The PDK used here is IHP SG13G2 with a modified .lib file: the timing, capacitance and power values were changed, while the .lef, .gds and wire RC files are unchanged. All results below are for the modified .lib, and differ from what the original PDK gives.

## config.mk

```make
export PLATFORM = ihp-sg13g2
export DESIGN_NAME = range_finder_param
export DESIGN_NICKNAME = d
export VERILOG_FILES = /design/src/rtl/range_finder_param.sv
export SDC_FILE = /design/constraint.sdc
export NUM_CORES = 1
export LEC_CHECK = 0
export ABC_CLOCK_PERIOD_IN_PS = 9300
export BUFFER_PORTS_ARGS = -buffer_cell sg13g2_buf_2
export CAP_MARGIN = 20
export CORE_UTILIZATION = 50
export CTS_BUF_LIST = sg13g2_buf_4 sg13g2_buf_8
export DETAILED_ROUTE_END_ITERATION = 10
export LIB_FILES = /design/modified/sg13g2_stdcell_typ_1p20V_25C.lib
export PLACE_DENSITY = 0.72
export RECOVER_POWER = 25
export REMOVE_ABC_BUFFERS = 1
export SLEW_MARGIN = 30
export SYNTH_ARGS = -nofsm -noshare
export SYNTH_HDL_FRONTEND = slang
export SYNTH_SLANG_ARGS = --single-unit
```

## constraint.sdc

```tcl
create_clock -name clock -period 9.3 [get_ports clock]
set_clock_uncertainty 0.2 [all_clocks]
set_input_delay 1.395 -clock clock [delete_from_list [all_inputs] [get_ports clock]]
set_output_delay 1.395 -clock clock [all_outputs]
set_load 0.1 [all_outputs]
```

## src/rtl/range_finder_param.sv

```systemverilog
// -----------------------------------------------------------------------------
// range_finder_param
//
// Tracks the minimum and maximum of a qualified sample stream between a `go`
// pulse and a `finish` pulse. At the end of a session it reports the range
// (max-min), max, min and the number of accepted samples. These results are
// held until the next completed session. A sticky error flag reports protocol
// violations.
//
// Parameters:
//   WIDTH        sample width in bits (>= 2)
//   SIGNED_DATA  1 = data_in is two's complement, 0 = unsigned
//   CNT_W        width of the saturating sample counter
//
// Ports:
//   clock         in   rising-edge clock
//   reset         in   asynchronous active-low reset
//   go            in   start a session
//   finish        in   end a session
//   data_valid    in   data_in qualifier
//   data_in       in   [WIDTH-1:0] sample
//   range         out  [WIDTH:0]   max-min, unsigned, held
//   max_out       out  [WIDTH-1:0] session maximum, held
//   min_out       out  [WIDTH-1:0] session minimum, held
//   sample_count  out  [CNT_W-1:0] accepted samples, saturating
//   result_valid  out  held result belongs to the last completed session
//   error         out  sticky protocol error
//   midpoint      out  [WIDTH-1:0] floor((max+min)/2)
//
// Optional feature macro: RANGE_FINDER_MIDPOINT_EN
//   defined   -> midpoint is registered with the other results
//   undefined -> midpoint is tied to 0 and no adder is built
// -----------------------------------------------------------------------------
module range_finder_param #(
    parameter int WIDTH       = 9,
    parameter int SIGNED_DATA = 0,
    parameter int CNT_W       = 8
) (
    input  logic             clock,
    input  logic             reset,
    input  logic             go,
    input  logic             finish,
    input  logic             data_valid,
    input  logic [WIDTH-1:0] data_in,
    output logic [WIDTH:0]   range,
    output logic [WIDTH-1:0] max_out,
    output logic [WIDTH-1:0] min_out,
    output logic [CNT_W-1:0] sample_count,
    output logic             result_valid,
    output logic             error,
    output logic [WIDTH-1:0] midpoint
);

    typedef enum logic {
        S_IDLE   = 1'b0,
        S_ACTIVE = 1'b1
    } state_t;

    state_t r_state;
    state_t w_state_nxt;

    // Running session values
    logic [WIDTH-1:0] r_min;
    logic [WIDTH-1:0] r_max;
    logic [CNT_W-1:0] r_cnt;
    logic             r_empty;

    // Held results
    logic [WIDTH:0]   r_range;
    logic [WIDTH-1:0] r_max_out;
    logic [WIDTH-1:0] r_min_out;
    logic [CNT_W-1:0] r_count_out;
    logic             r_result_valid;
    logic             r_error;

    // Session values after this cycle's sample (if any) is folded in
    logic [WIDTH-1:0] w_upd_min;
    logic [WIDTH-1:0] w_upd_max;
    logic [CNT_W-1:0] w_upd_cnt;
    logic             w_upd_empty;
    logic [CNT_W-1:0] w_base_cnt;
    logic             w_base_empty;

    logic             w_start;
    logic             w_active;
    logic             w_take;
    logic             w_close;
    logic             w_load;
    logic             w_err_set;
    logic [WIDTH:0]   w_range;

    function automatic logic is_less(input logic [WIDTH-1:0] a,
                                     input logic [WIDTH-1:0] b);
        if (SIGNED_DATA != 0) begin
            return $signed(a) < $signed(b);
        end
        return a < b;
    endfunction

    // Widen by one bit: sign-extend in signed mode, zero-extend otherwise
    function automatic logic [WIDTH:0] ext(input logic [WIDTH-1:0] a);
        return {((SIGNED_DATA != 0) & a[WIDTH-1]), a};
    endfunction

    function automatic logic [CNT_W-1:0] sat_inc(input logic [CNT_W-1:0] c);
        if (&c) begin
            return c;
        end
        return c + CNT_W'(1);
    endfunction

    always_comb begin
        w_start  = (r_state == S_IDLE) && go && !finish;
        w_active = (r_state == S_ACTIVE);
        w_close  = w_active && finish;

        // A legal go starts from an empty session; the go-cycle sample
        // (if qualified) becomes the first sample.
        w_base_empty = w_start ? 1'b1 : r_empty;
        w_base_cnt   = w_start ? '0   : r_cnt;
        w_take       = data_valid && (w_start || w_active);

        w_upd_min   = r_min;
        w_upd_max   = r_max;
        w_upd_cnt   = w_base_cnt;
        w_upd_empty = w_base_empty;
        if (w_take) begin
            if (w_base_empty || is_less(data_in, r_min)) begin
                w_upd_min = data_in;
            end
            if (w_base_empty || is_less(r_max, data_in)) begin
                w_upd_max = data_in;
            end
            w_upd_cnt   = sat_inc(w_base_cnt);
            w_upd_empty = 1'b0;
        end

        // A session closing with no samples produces no result
        w_load    = w_close && !w_upd_empty;
        w_err_set = ((r_state == S_IDLE) && finish) ||
                    (w_active && go) ||
                    (w_close && w_upd_empty);

        w_state_nxt = r_state;
        if (w_start) begin
            w_state_nxt = S_ACTIVE;
        end else if (w_close) begin
            w_state_nxt = S_IDLE;
        end

        w_range = ext(w_upd_max) - ext(w_upd_min);
    end

    always_ff @(posedge clock or negedge reset) begin
        if (!reset) begin
            r_state        <= S_IDLE;
            r_min          <= '0;
            r_max          <= '0;
            r_cnt          <= '0;
            r_empty        <= 1'b1;
            r_range        <= '0;
            r_max_out      <= '0;
            r_min_out      <= '0;
            r_count_out    <= '0;
            r_result_valid <= 1'b0;
            r_error        <= 1'b0;
        end else begin
            r_state <= w_state_nxt;
            r_min   <= w_upd_min;
            r_max   <= w_upd_max;
            r_cnt   <= w_upd_cnt;
            r_empty <= w_upd_empty;

            if (w_start) begin
                r_error        <= 1'b0;
                r_result_valid <= 1'b0;
            end else if (w_err_set) begin
                r_error <= 1'b1;
            end

            if (w_load) begin
                r_range        <= w_range;
                r_max_out      <= w_upd_max;
                r_min_out      <= w_upd_min;
                r_count_out    <= w_upd_cnt;
                r_result_valid <= 1'b1;
            end
        end
    end

`ifdef RANGE_FINDER_MIDPOINT_EN
    logic [WIDTH:0]   w_sum;
    logic [WIDTH-1:0] r_midpoint;

    // The sum fits in WIDTH+1 bits; dropping its LSB is the arithmetic
    // (signed) or logical (unsigned) shift right, floored toward -inf.
    assign w_sum = ext(w_upd_max) + ext(w_upd_min);

    always_ff @(posedge clock or negedge reset) begin
        if (!reset) begin
            r_midpoint <= '0;
        end else if (w_load) begin
            r_midpoint <= w_sum[WIDTH:1];
        end
    end

    assign midpoint = r_midpoint;
`else
    assign midpoint = '0;
`endif

    assign range        = r_range;
    assign max_out      = r_max_out;
    assign min_out      = r_min_out;
    assign sample_count = r_count_out;
    assign result_valid = r_result_valid;
    assign error        = r_error;

endmodule

```

## ihp-sg13g2_excerpts/config.mk

```make
# Some lines of ihp-sg13g2/config.mk
# The design's config.mk overrides what is set with ?=.
export DONT_USE_CELLS += \
sg13g2_lgcp_1 \
sg13g2_sighold \
sg13g2_slgcp_1 \
sg13g2_dfrbp_2
export MIN_ROUTING_LAYER    ?= Metal2
export MAX_ROUTING_LAYER    ?= Metal5
```

## ihp-sg13g2_excerpts/tech.lef

```lef
# Some lines of ihp-sg13g2/lef/sg13g2_tech.lef
LAYER Metal2
  TYPE ROUTING ;
  DIRECTION VERTICAL ;
  PITCH 0.48 ;
  WIDTH 0.20 ;
END Metal2
LAYER Metal3
  TYPE ROUTING ;
  DIRECTION HORIZONTAL ;
  PITCH 0.42 ;
  WIDTH 0.20 ;
END Metal3
LAYER Metal4
  TYPE ROUTING ;
  DIRECTION VERTICAL ;
  PITCH 0.48 ;
  WIDTH 0.20 ;
END Metal4
LAYER Metal5
  TYPE ROUTING ;
  DIRECTION HORIZONTAL ;
  PITCH 0.42 ;
  WIDTH 0.20 ;
END Metal5
# Some lines of ihp-sg13g2/lef/sg13g2_stdcell.lef
SITE CoreSite
  CLASS CORE ;
  SIZE 0.48 BY 3.78 ;
END CoreSite
```

## ihp-sg13g2_excerpts/setRC.tcl

```tcl
# Some lines of ihp-sg13g2/setRC.tcl
# Resistance in kohm and capacitance in pF, per um of wire. Final timing uses extracted values instead.
set_layer_rc -layer Metal2 -resistance 2.53519E-03 -capacitance 1.69121E-04
set_layer_rc -layer Metal3 -resistance 1.54329E-03 -capacitance 1.82832E-04
set_layer_rc -layer Metal4 -resistance 6.31424E-04 -capacitance 1.66454E-04
set_layer_rc -layer Metal5 -resistance 6.84051E-04 -capacitance 8.57431E-05
set_wire_rc -signal -resistance 2.07259E-03 -capacitance 1.73072E-04
set_wire_rc -clock -resistance 2.48603E-03 -capacitance 1.44812E-04
```

## ihp-sg13g2_excerpts/modified/cells.lib

```liberty
/* modified .lib: these are not the original PDK's values */
/* Excerpt of the modified library that the flow read. It holds, for a selection of cell families,
   the type with the most total area after synthesis. It also covers part of the worst setup path
   after layout. Some of that path's arcs have their delay table, with only the index points near
   the path's slews and loads. Of an arc's conditions, only those that set its delay on the path are
   kept. Further tables are examples, with their first few index points only. Other cells,
   attributes and tables are omitted. */
/* /design/modified/sg13g2_stdcell_typ_1p20V_25C.lib (modified) */
library (sg13g2_stdcell_typ_1p20V_25C) {
  delay_model : table_lookup;
  capacitive_load_unit (1,pf);
  leakage_power_unit : "1pW";
  time_unit : "1ns";
  voltage_unit : "1V";
  nom_voltage : 1.2;
  power_lut_template (POWER_7x7ds1) {
    variable_1 : input_transition_time;
    variable_2 : total_output_net_capacitance;
  }
  lu_table_template (TIMING_DELAY_7x7ds1) {
    variable_1 : input_net_transition;
    variable_2 : total_output_net_capacitance;
  }
  power_lut_template (passive_POWER_7x1ds1) {
    variable_1 : input_transition_time;
  }
  cell (sg13g2_a21oi_1) {
    area : 9.072;
    cell_leakage_power : 179.729;
    pin (Y) {
      direction : "output";
      function : "!((A1*A2)+B1)";
      max_capacitance : 0.3;
      internal_power () {
        related_pin : "B1";
        rise_power (POWER_7x7ds1) {
          index_1 ("0.0186, 0.0966");
          index_2 ("0.001, 0.0234, 0.039");
          values ( \
            "0.00224888, 0.00269757, 0.00265618", \
            "0.00218927, 0.00244801, 0.00249617" \
          );
        }
      }
    }
    pin (A1) {
      direction : "input";
      capacitance : 0.00274267;
    }
    pin (A2) {
      direction : "input";
      capacitance : 0.00277504;
    }
    pin (B1) {
      direction : "input";
      capacitance : 0.00261924;
    }
  }
  cell (sg13g2_a221oi_1) {
    area : 14.5152;
    pin (Y) {
      direction : "output";
      function : "!((A1*A2)+(B1*B2)+C1)";
      max_capacitance : 0.3;
      timing () {
        related_pin : "A1";
        timing_sense : negative_unate;
        timing_type : combinational;
        when : "(A2 * B1 * !B2 * !C1)";
        cell_rise (TIMING_DELAY_7x7ds1) {
          index_1 ("0.0966, 0.174");
          index_2 ("0.001, 0.0234");
          values ( \
            "0.179732, 0.449274", \
            "0.205899, 0.479801" \
          );
        }
      }
    }
    pin (A1) {
      direction : "input";
      capacitance : 0.00269956;
    }
    pin (A2) {
      direction : "input";
      capacitance : 0.00273225;
    }
    pin (B1) {
      direction : "input";
      capacitance : 0.00266132;
    }
    pin (B2) {
      direction : "input";
      capacitance : 0.00274874;
    }
    pin (C1) {
      direction : "input";
      capacitance : 0.00259887;
    }
  }
  cell (sg13g2_and2_1) {
    area : 9.072;
    cell_leakage_power : 180.269;
    pin (X) {
      direction : "output";
      function : "(A*B)";
      max_capacitance : 0.3;
    }
    pin (A) {
      direction : "input";
      capacitance : 0.00216118;
    }
    pin (B) {
      direction : "input";
      capacitance : 0.0021557;
    }
  }
  cell (sg13g2_and4_1) {
    area : 14.5152;
    pin (X) {
      direction : "output";
      function : "(A*B*C*D)";
      max_capacitance : 0.3;
      timing () {
        related_pin : "B";
        timing_sense : positive_unate;
        timing_type : combinational;
        cell_fall (TIMING_DELAY_7x7ds1) {
          index_1 ("0.0966, 0.174");
          index_2 ("0.001, 0.0234, 0.039");
          values ( \
            "0.105466, 0.163577, 0.198369", \
            "0.130137, 0.189935, 0.224793" \
          );
        }
      }
    }
    pin (A) {
      direction : "input";
      capacitance : 0.0020143;
    }
    pin (B) {
      direction : "input";
      capacitance : 0.00212142;
    }
    pin (C) {
      direction : "input";
      capacitance : 0.00211751;
    }
    pin (D) {
      direction : "input";
      capacitance : 0.00212428;
    }
  }
  cell (sg13g2_buf_1) {
    area : 7.2576;
    cell_leakage_power : 176.507;
    pin (X) {
      direction : "output";
      function : "A";
      max_capacitance : 0.3;
      timing () {
        related_pin : "A";
        timing_sense : positive_unate;
        timing_type : combinational;
        cell_rise (TIMING_DELAY_7x7ds1) {
          index_1 ("0.3294, 0.6408");
          index_2 ("0.039, 0.0648");
          values ( \
            "0.332351, 0.429026", \
            "0.394358, 0.49091" \
          );
        }
      }
    }
    pin (A) {
      direction : "input";
      capacitance : 0.00153911;
    }
  }
  cell (sg13g2_dfrbpq_1) {
    area : 48.9888;
    cell_leakage_power : 633.04;
    pin (Q) {
      direction : "output";
      function : "IQ";
      max_capacitance : 0.3;
      timing () {
        related_pin : "CLK";
        timing_sense : non_unate;
        timing_type : rising_edge;
        cell_rise (TIMING_DELAY_7x7ds1) {
          index_1 ("0.0186, 0.0966, 0.174");
          index_2 ("0.001, 0.0234, 0.039");
          values ( \
            "0.223526, 0.316825, 0.378767", \
            "0.277253, 0.371374, 0.433482", \
            "0.313959, 0.407907, 0.47" \
          );
        }
      }
    }
    pin (CLK) {
      direction : "input";
      capacitance : 0.00238192;
      internal_power () {
        rise_power (passive_POWER_7x1ds1) {
          index_1 ("0.0186, 0.0966");
          values ( \
            "0.0117096, 0.0113001" \
          );
        }
      }
    }
    pin (D) {
      direction : "input";
      capacitance : 0.00122087;
    }
    pin (RESET_B) {
      direction : "input";
      capacitance : 0.00437453;
    }
    ff (IQ,IQN) {
      clear : "RESET_B'";
      clocked_on : "CLK";
      next_state : "D";
    }
  }
  cell (sg13g2_inv_1) {
    area : 5.4432;
    cell_leakage_power : 101.435;
    pin (Y) {
      direction : "output";
      function : "!(A)";
      max_capacitance : 0.3;
      timing () {
        related_pin : "A";
        timing_sense : negative_unate;
        timing_type : combinational;
        cell_rise (TIMING_DELAY_7x7ds1) {
          index_1 ("0.0186, 0.0966, 0.174");
          index_2 ("0.001, 0.0234");
          values ( \
            "0.0347543, 0.143476", \
            "0.0673184, 0.215271", \
            "0.0835862, 0.272141" \
          );
        }
      }
    }
    pin (A) {
      direction : "input";
      capacitance : 0.00260938;
    }
  }
  cell (sg13g2_mux2_1) {
    area : 18.144;
    cell_leakage_power : 238.949;
    pin (X) {
      direction : "output";
      function : "(!S*A0)+(S*A1)";
      max_capacitance : 0.3;
      timing () {
        related_pin : "A0";
        timing_sense : positive_unate;
        timing_type : combinational;
        cell_rise (TIMING_DELAY_7x7ds1) {
          index_1 ("0.0186, 0.0966");
          index_2 ("0.001, 0.0234");
          values ( \
            "0.0800954, 0.151691", \
            "0.1161, 0.188033" \
          );
        }
      }
      internal_power () {
        related_pin : "S";
        rise_power (POWER_7x7ds1) {
          index_1 ("0.0186, 0.0966, 0.174");
          index_2 ("0.001, 0.0234, 0.039");
          values ( \
            "0.00971214, 0.0101194, 0.0101488", \
            "0.00961441, 0.010001, 0.0100635", \
            "0.00958103, 0.00989186, 0.00995777" \
          );
        }
      }
    }
    pin (A0) {
      direction : "input";
      capacitance : 0.00286397;
    }
    pin (A1) {
      direction : "input";
      capacitance : 0.00297115;
    }
    pin (S) {
      direction : "input";
      capacitance : 0.00520182;
    }
  }
  cell (sg13g2_nand2b_1) {
    area : 9.072;
    cell_leakage_power : 173.634;
    pin (Y) {
      direction : "output";
      function : "!(!A_N*B)";
      max_capacitance : 0.3;
      timing () {
        related_pin : "A_N";
        timing_sense : positive_unate;
        timing_type : combinational;
        cell_rise (TIMING_DELAY_7x7ds1) {
          index_1 ("0.0186, 0.0966, 0.174");
          index_2 ("0.001, 0.0234, 0.039");
          values ( \
            "0.0630288, 0.142251, 0.194912", \
            "0.103384, 0.183297, 0.236184", \
            "0.128835, 0.209479, 0.262282" \
          );
        }
      }
    }
    pin (A_N) {
      direction : "input";
      capacitance : 0.00168163;
    }
    pin (B) {
      direction : "input";
      capacitance : 0.00226903;
    }
  }
  cell (sg13g2_nor2_1) {
    area : 7.2576;
    cell_leakage_power : 124.385;
    pin (Y) {
      direction : "output";
      function : "!(A+B)";
      max_capacitance : 0.3;
      timing () {
        related_pin : "A";
        timing_sense : negative_unate;
        timing_type : combinational;
        cell_rise (TIMING_DELAY_7x7ds1) {
          index_1 ("0.0186, 0.0966");
          index_2 ("0.001, 0.0234, 0.039");
          values ( \
            "0.0427869, 0.176375, 0.26795", \
            "0.0669228, 0.208121, 0.300003" \
          );
        }
      }
    }
    pin (A) {
      direction : "input";
      capacitance : 0.00209807;
    }
    pin (B) {
      direction : "input";
      capacitance : 0.00201415;
    }
  }
  cell (sg13g2_o21ai_1) {
    area : 9.072;
    cell_leakage_power : 252.014;
    pin (Y) {
      direction : "output";
      function : "!((A1+A2)*B1)";
      max_capacitance : 0.3;
      timing () {
        related_pin : "B1";
        timing_sense : negative_unate;
        timing_type : combinational;
        when : "(!A1 * A2)";
        cell_fall (TIMING_DELAY_7x7ds1) {
          index_1 ("0.0966, 0.174, 0.3294");
          index_2 ("0.001, 0.0234");
          values ( \
            "0.0821099, 0.263848", \
            "0.0997704, 0.317853", \
            "0.122366, 0.40113" \
          );
        }
      }
    }
    pin (A1) {
      direction : "input";
      capacitance : 0.00276467;
    }
    pin (A2) {
      direction : "input";
      capacitance : 0.00273929;
    }
    pin (B1) {
      direction : "input";
      capacitance : 0.0026319;
    }
  }
  cell (sg13g2_or4_1) {
    area : 14.5152;
    cell_leakage_power : 152.654;
    pin (X) {
      direction : "output";
      function : "(A+B+C+D)";
      max_capacitance : 0.3;
      timing () {
        related_pin : "B";
        timing_sense : positive_unate;
        timing_type : combinational;
        cell_fall (TIMING_DELAY_7x7ds1) {
          index_1 ("0.0186, 0.0966");
          index_2 ("0.001, 0.0234");
          values ( \
            "0.250228, 0.370196", \
            "0.286834, 0.407019" \
          );
        }
      }
    }
    pin (A) {
      direction : "input";
      capacitance : 0.00222555;
    }
    pin (B) {
      direction : "input";
      capacitance : 0.00214755;
    }
    pin (C) {
      direction : "input";
      capacitance : 0.00211938;
    }
    pin (D) {
      direction : "input";
      capacitance : 0.00204877;
    }
  }
  cell (sg13g2_tielo) {
    area : 7.2576;
    cell_leakage_power : 65.9467;
    pin (L_LO) {
      direction : "output";
      function : "0";
    }
  }
  cell (sg13g2_xnor2_1) {
    area : 14.5152;
    cell_leakage_power : 346.685;
    pin (Y) {
      direction : "output";
      function : "!(A^B)";
      max_capacitance : 0.3;
      timing () {
        related_pin : "A";
        timing_sense : positive_unate;
        timing_type : combinational;
        when : "B";
        cell_rise (TIMING_DELAY_7x7ds1) {
          index_1 ("0.174, 0.3294");
          index_2 ("0.001, 0.0234");
          values ( \
            "0.228942, 0.357178", \
            "0.285002, 0.417289" \
          );
        }
      }
    }
    pin (A) {
      direction : "input";
      capacitance : 0.00505961;
    }
    pin (B) {
      direction : "input";
      capacitance : 0.00457948;
    }
  }
}
```

(results with the modified .lib)
# Word level (Yosys, flattened, before mapping)

Cells that the tools add are included.

Register bits after elaboration: 66
Bits of input ports: 14

Add/sub/neg operators: 2
$lt $le $gt $ge: 2
Mux-type cells: 18
Bitwise operators: 1
Reductions and logical operators: 19

Operator list:

| cell                                                           | number |
|---|---|
| 9-bit two-way mux                                              | 4 |
| 8-bit two-way mux                                              | 4 |
| 9-bit less-than comparator                                     | 2 |
| 1-bit two-way mux                                              | 10 |
| 9-bit by 9-bit subtractor with 10-bit output                   | 1 |
| 8-bit by 1-bit adder with 8-bit output (second input constant) | 1 |
| 1-bit logical AND                                              | 8 |
| 8-bit AND reduction                                            | 1 |
| 2-bit nonzero test                                             | 3 |
| 1-bit logical OR                                               | 5 |
| 1-bit zero test                                                | 2 |
| 1-bit NOT                                                      | 1 |

# Logic depth before layout (Yosys ltp)

Depth after elaboration: 10
Mapped depth: 18

# Worst setup path after synthesis

Ideal clock, no wire load.

Path kind: input -> register
Start: in data_in[0]
End: reg r_range[6], in the netlist range[6]
Arrival: 3.838 ns
Path slack: 5.067 ns
Cell stages on the path: 15
Path buffers: 3
Cell sequence: buf_2 -> nor2b_1 -> a221oi_1 -> a221oi_1 -> or3_1 -> buf_4 -> a221oi_1 -> a21o_1 -> or4_1 -> and4_1 -> or4_1 -> buf_8 -> o21ai_1 -> xnor2_1 -> a21oi_1

Cells in the longest elaborated chain, start to end: 5
Elaborated cells between the ends (all ways): 9
Classes of those cells: add/sub: 1; order compare: 2; mux: 4; reduce/logical: 2

Ends and longest elaborated chain:

| item                                           | RTL line | source |
|---|---|---|
| start: declaration                             | 44       | `input logic [WIDTH-1:0] data_in,` |
| 9-bit less-than comparator                     | 97       | `return a < b;` |
| 1-bit logical OR, on equally long branches     | 131, 128 |  |
| 9-bit two-way mux, on equally long branches    | 131, 128 |  |
| 9-bit two-way mux                              | 127      | `if (w_take) begin` |
| 9-bit by 9-bit subtractor with 10-bit output * | 151      | `w_range = ext(w_upd_max) - ext(w_upd_min);` |
| end signal: assignment                         | 182      | `r_range <= w_range;` |
| end: declaration                               | 69       | `logic [WIDTH:0] r_range;` |

Mark *: on every way between the ends. The rest lies on a longest branch, timed or not.
A chain may end at the register's enable or synchronous reset.

# Final worst setup path

Start: in data_in[3]
End: reg r_range[6], in the netlist range[6]

Same word-level chain as after synthesis.

# Use of the excerpt's cells after synthesis

Cells by type:

| cell             | number | area (um^2) |
|---|---|---|
| dfrbpq_1         | 66     | 3233.3 |
| mux2_1           | 33     | 598.8 |
| a21oi_1          | 29     | 263.1 |
| a221oi_1         | 16     | 232.2 |
| o21ai_1          | 25     | 226.8 |
| xnor2_1          | 15     | 217.7 |
| nand2b_1         | 22     | 199.6 |
| buf_1            | 27     | 196.0 |
| nor2_1           | 27     | 196.0 |
| inv_1            | 25     | 136.1 |
| and2_1           | 9      | 81.6 |
| and4_1           | 4      | 58.1 |
| or4_1            | 3      | 43.5 |
| tielo            | 1      | 7.3 |
| other types (19) | 113    | 1215.3 |
| total            | 415    | 6905.3 |

# Slew, load and delay along the final worst setup path

Extracted parasitics: loads include the wires, and delays are computed at the effective capacitance, not at the whole load.

Path kind: input -> register
Arrival at the input port: 1.3950 ns

Arcs:

| cell     | arc     | edge in and out | input wire delay (ns) | input slew (ns) | fanout | load capacitance (pF) | cell delay (ns) | output arrival (ns) |
|---|---|---|---|---|---|---|---|---|
| buf_2    | A to X  | fall to fall    | 0.0000                | 0.0000          | 6      | 0.0265                | 0.1164          | 1.5115 |
| inv_1    | A to Y  | fall to rise    | 0.0006                | 0.0701          | 4      | 0.0194                | 0.1665          | 1.6786 |
| o21ai_1  | B1 to Y | rise to fall    | 0.0002                | 0.1577          | 1      | 0.0051                | 0.1348          | 1.8136 |
| a221oi_1 | A1 to Y | fall to rise    | 0.0001                | 0.1055          | 2      | 0.0097                | 0.2872          | 2.1009 |
| o21ai_1  | A1 to Y | rise to fall    | 0.0001                | 0.2478          | 2      | 0.0100                | 0.2435          | 2.3445 |
| a21oi_1  | A2 to Y | fall to rise    | 0.0001                | 0.1598          | 4      | 0.0261                | 0.3432          | 2.6877 |
| buf_1    | A to X  | rise to rise    | 0.0002                | 0.3716          | 8      | 0.0500                | 0.3814          | 3.0694 |
| a221oi_1 | A2 to Y | rise to fall    | 0.0011                | 0.2825          | 2      | 0.0111                | 0.2588          | 3.3293 |
| or4_1    | A to X  | fall to fall    | 0.0001                | 0.1813          | 3      | 0.0162                | 0.4030          | 3.7324 |
| and4_1   | B to X  | fall to fall    | 0.0004                | 0.1184          | 1      | 0.0062                | 0.1259          | 3.8586 |
| or4_1    | B to X  | fall to fall    | 0.0001                | 0.0371          | 2      | 0.0161                | 0.3393          | 4.1980 |
| buf_1    | A to X  | fall to fall    | 0.0004                | 0.1172          | 8      | 0.0345                | 0.2326          | 4.4311 |
| o21ai_1  | A1 to Y | fall to rise    | 0.0009                | 0.1522          | 1      | 0.0072                | 0.2483          | 4.6803 |
| xnor2_1  | A to Y  | rise to rise    | 0.0001                | 0.1818          | 1      | 0.0049                | 0.2540          | 4.9344 |
| a21oi_1  | A2 to Y | rise to fall    | 0.0000                | 0.1543          | 1      | 0.0018                | 0.1208          | 5.0553 |

Arrival: 5.0553 ns
Required time: 9.3284 ns
Path slack: 4.2732 ns

(results with the modified .lib)
==> flow_metrics.tcl <==
set metrics [dict create \
    syn_area_um2 6906 \
    clk_path_buf_depth 2 \
    timing.fmax_mhz 198.9 \
    crit_family "compound AO/OA/AOI/OAI gates" \
    cp_common_cell "o21ai_1" \
    tns_ns 0 \
    postCtsSetupBuffers 0 \
    cts_hold_buf 0 \
    finalPower_mw 1.375 \
    synth_top_area_cell "dfrbpq_1" \
    drv_fanout 1 \
    path_cells "buf_2 -> inv_1 -> o21ai_1 -> a221oi_1 -> o21ai_1 -> a21oi_1 -> buf_1 -> a221oi_1 -> or4_1 -> and4_1 -> or4_1 -> buf_1 -> o21ai_1 -> xnor2_1 -> a21oi_1" \
    initial_core_util_pct 51.99 \
    worst_pin_slew_ns 0.6041 \
    grtUsageTotal_pct 7.437 \
    drt_iter0_drc 231 \
    dp.cells 451 \
    die_w_um 152.5 \
    hold_viol_final 0 \
    stdcell_count 482 \
    overflow 0 \
    drive_gt1_share_pct 18.26 \
    hpwl_mm 9.637 \
    synth_seq_area_share_pct 46.82 \
    synth_top_area_share_pct 46.82 \
    cts.sinks 66 \
    htreeDepth 4 \
    grt_pass1_vias 3185 \
    cp.buffers_inverters 4 \
    cts.repair.resized 0 \
    fillCellCount 713 \
    powerDensity_nw_per_um2 177.9 \
    dr.pass1.iters 4 \
    cp-start-kind "primary input" \
    clock-root-buffer "buf_4" \
    vias 3080 \
    setup_viol 0 \
    core_area_um2 13280 \
    slew_violations 0 \
    drc 0 \
    grt_pass1_wl_mm 19.89 \
    hp-class "register to register" \
    nNetsFinal 484 \
    area_delta_synth_final_pct 11.90 \
    fp-row-count 30 \
    reg2reg_depth 14 \
    reg2reg_from "r_min[2]$_DFF_PN0_" \
    min_to "max_out[7]$_DFFE_PN0P_" \
    cpMaxStageDelayCell "or4_1" \
    die-area_um2 23260 \
    cp-end-kind "register" \
    clkTransAtPathRegs_ns 0.04 \
    clk_latency_ns 0.41 \
    wl_per_cell_um 25.45 \
    nWellTaps 0 \
    syn-instance-count 415 \
    period_minus_slack_ns 5.027 \
    ios 61 \
    failed_checks "max-fanout violations" \
    whs_ns 0.2030 \
    synth_area_leaders "dfrbpq_1 47%, mux2_1 8.7%, a21oi_1 3.8%" \
    p_leak_nw 479.0 \
    layout_common_cells "66 x dfrbpq_1, 49 x buf_2, 33 x mux2_1, 29 x a21oi_1, 27 x nor2_1" \
    antenna_cells 0 \
    postRouteAntennaNets 0 \
    timing.rr.end "range[6]$_DFFE_PN0P_" \
    crit_fanout 8 \
    chipHeight_um 152.5 \
    synth-seq-cells 66 \
    routed_via_density 6.390 \
    hold_depth 2 \
    fin_crit_sh_pct 54.05 \
    drv_cap 0 \
    gp_congestion 0.4940 \
    relSlewSlack_pct 75.91 \
    reg2reg_slack_ns 5.08 \
    antenna_found_initial 0 \
    grt_max_degree 17 \
    rsz0062_at_grt "no" \
    finalWirelength_mm 12.27 \
    status "finished with violations" \
    critical-path-max-stage-delay_ns 0.40 \
    pre_cts_ws_ns 3.907 \
    synth_cell_types 33 \
    cts_tree "built" \
    worstPathRequired_ns 9.33 \
    ir_drop_mv 1.636 \
    arrival_ns 5.06 \
    mostFrequentLayoutCell "dfrbpq_1" \
    numCtsBuffers 17 \
    min_from "max_out[7]$_DFFE_PN0P_" \
    syn_area_per_cell_um2 16.64 \
    finalWorstSetupSlack_ns 4.273 \
    synth_warnings 1 \
    crit_type "primary input to register" \
    portBuffers 51 \
]
==> Yosys cell counts <==
master	instances
mux2_1	33
nand2b_2	2
a21oi_2	2
buf_4	3
nand3b_1	3
buf_8	5
a21o_1	12
inv_1	25
dfrbpq_1	66
and3_1	3
a21oi_1	29
and2_1	9
xor2_1	4
or3_1	1
or2_1	3
o21ai_1	25
a22oi_1	8
xnor2_1	15
nand4_1	6
nor3_1	5
nor2_1	27
and4_1	4
a221oi_1	16
tielo	1
nand3_1	13
nor2b_1	10
nand2_1	18
inv_2	3
nand2_2	1
nand2b_1	22
buf_2	11
or4_1	3
buf_1	27
==> power by group <==
group	internal [mW]	switching, mW	total, mW
Clock	0.178	0.0697	0.248
Combinational	0.169	0.377	0.545
Sequential	0.545	0.0364	0.582
==> layout make-up <==
| type | count | area [µm²] | area share, % |
|---|---|---|---|
| sequential | 66 | 3233 | 41.84 |
| multi-input combinational | 274 | 3050 | 39.47 |
| timing repair buffer | 74 | 626.0 | 8.100 |
| clock buffer | 31 | 595.1 | 7.701 |
| inverter | 28 | 157.9 | 2.043 |
| tie | 9 | 65.32 | 0.8453 |
==> worst register-to-register path: cells and delay by family, from the launching register on <==
| family | cells | stage delay (ns) |
|---|---|---|
| AO/OA/AOI/OAI | 7 | 1.60 |
| flip-flops | 1 | 0.33 |
| XOR/XNOR | 1 | 0.25 |
| AND/OR/NAND/NOR | 4 | 1.03 |
| buffers and inverters | 2 | 0.61 |
==> metal layers <==
| layer | track usage [%] | vias up | wire length, µm |
|---|---|---|---|
| Metal2 | 18.54 | 1420 | 6364 |
| Metal4 | 0 | 2 | 347 |
| Metal5 | 0 | - | 5 |
| Metal3 | 11.98 | 74 | 5551 |
| Metal1 | - | 1584 | - |
==> per-stage QoR <==
step	area, µm²	utilization (%)
after floorplan	6506	-
after global placement	7136	53.73
after detailed placement	7136	53.73
after CTS	7731	58.21
after global routing	7728	58.18
final	7728	58.18
==> cell families after synthesis <==
kind of cell	count (synthesis)	synth area share, %
and+or+nand+nor	130	17.16
AOI/OAI and AO/OA	92	14.34
buffers and inverters	74	8.907
DFF	66	46.82
muxes	33	8.671
xor gates and xnor gates	19	3.994
other	1	0.1051
==> state kept, by name, indices dropped and copies added (netlist names) <==
register / count
r_cnt: 8
r_state: 1
min_out: 9
result_valid: 1
range: 10
r_max: 9
error: 1
r_empty: 1
max_out: 9
sample_count: 8
r_min: 9
==> how the worst max path moves through the flow <==
stage	from	to	cells after the start
6_report	data_in[3]	range[6]$_DFFE_PN0P_	15
5_1_grt	data_in[3]	range[6]$_DFFE_PN0P_	15
4_1_cts	data_in[3]	range[6]$_DFFE_PN0P_	15
3_5_place_dp	data_in[3]	range[6]$_DFFE_PN0P_	15
3_3_place_gp	data_in[3]	range[6]$_DFFE_PN0P_	15
2_1_floorplan	data_in[0]	range[6]$_DFFE_PN0P_	12
Power figures use the tool's default switching activity.
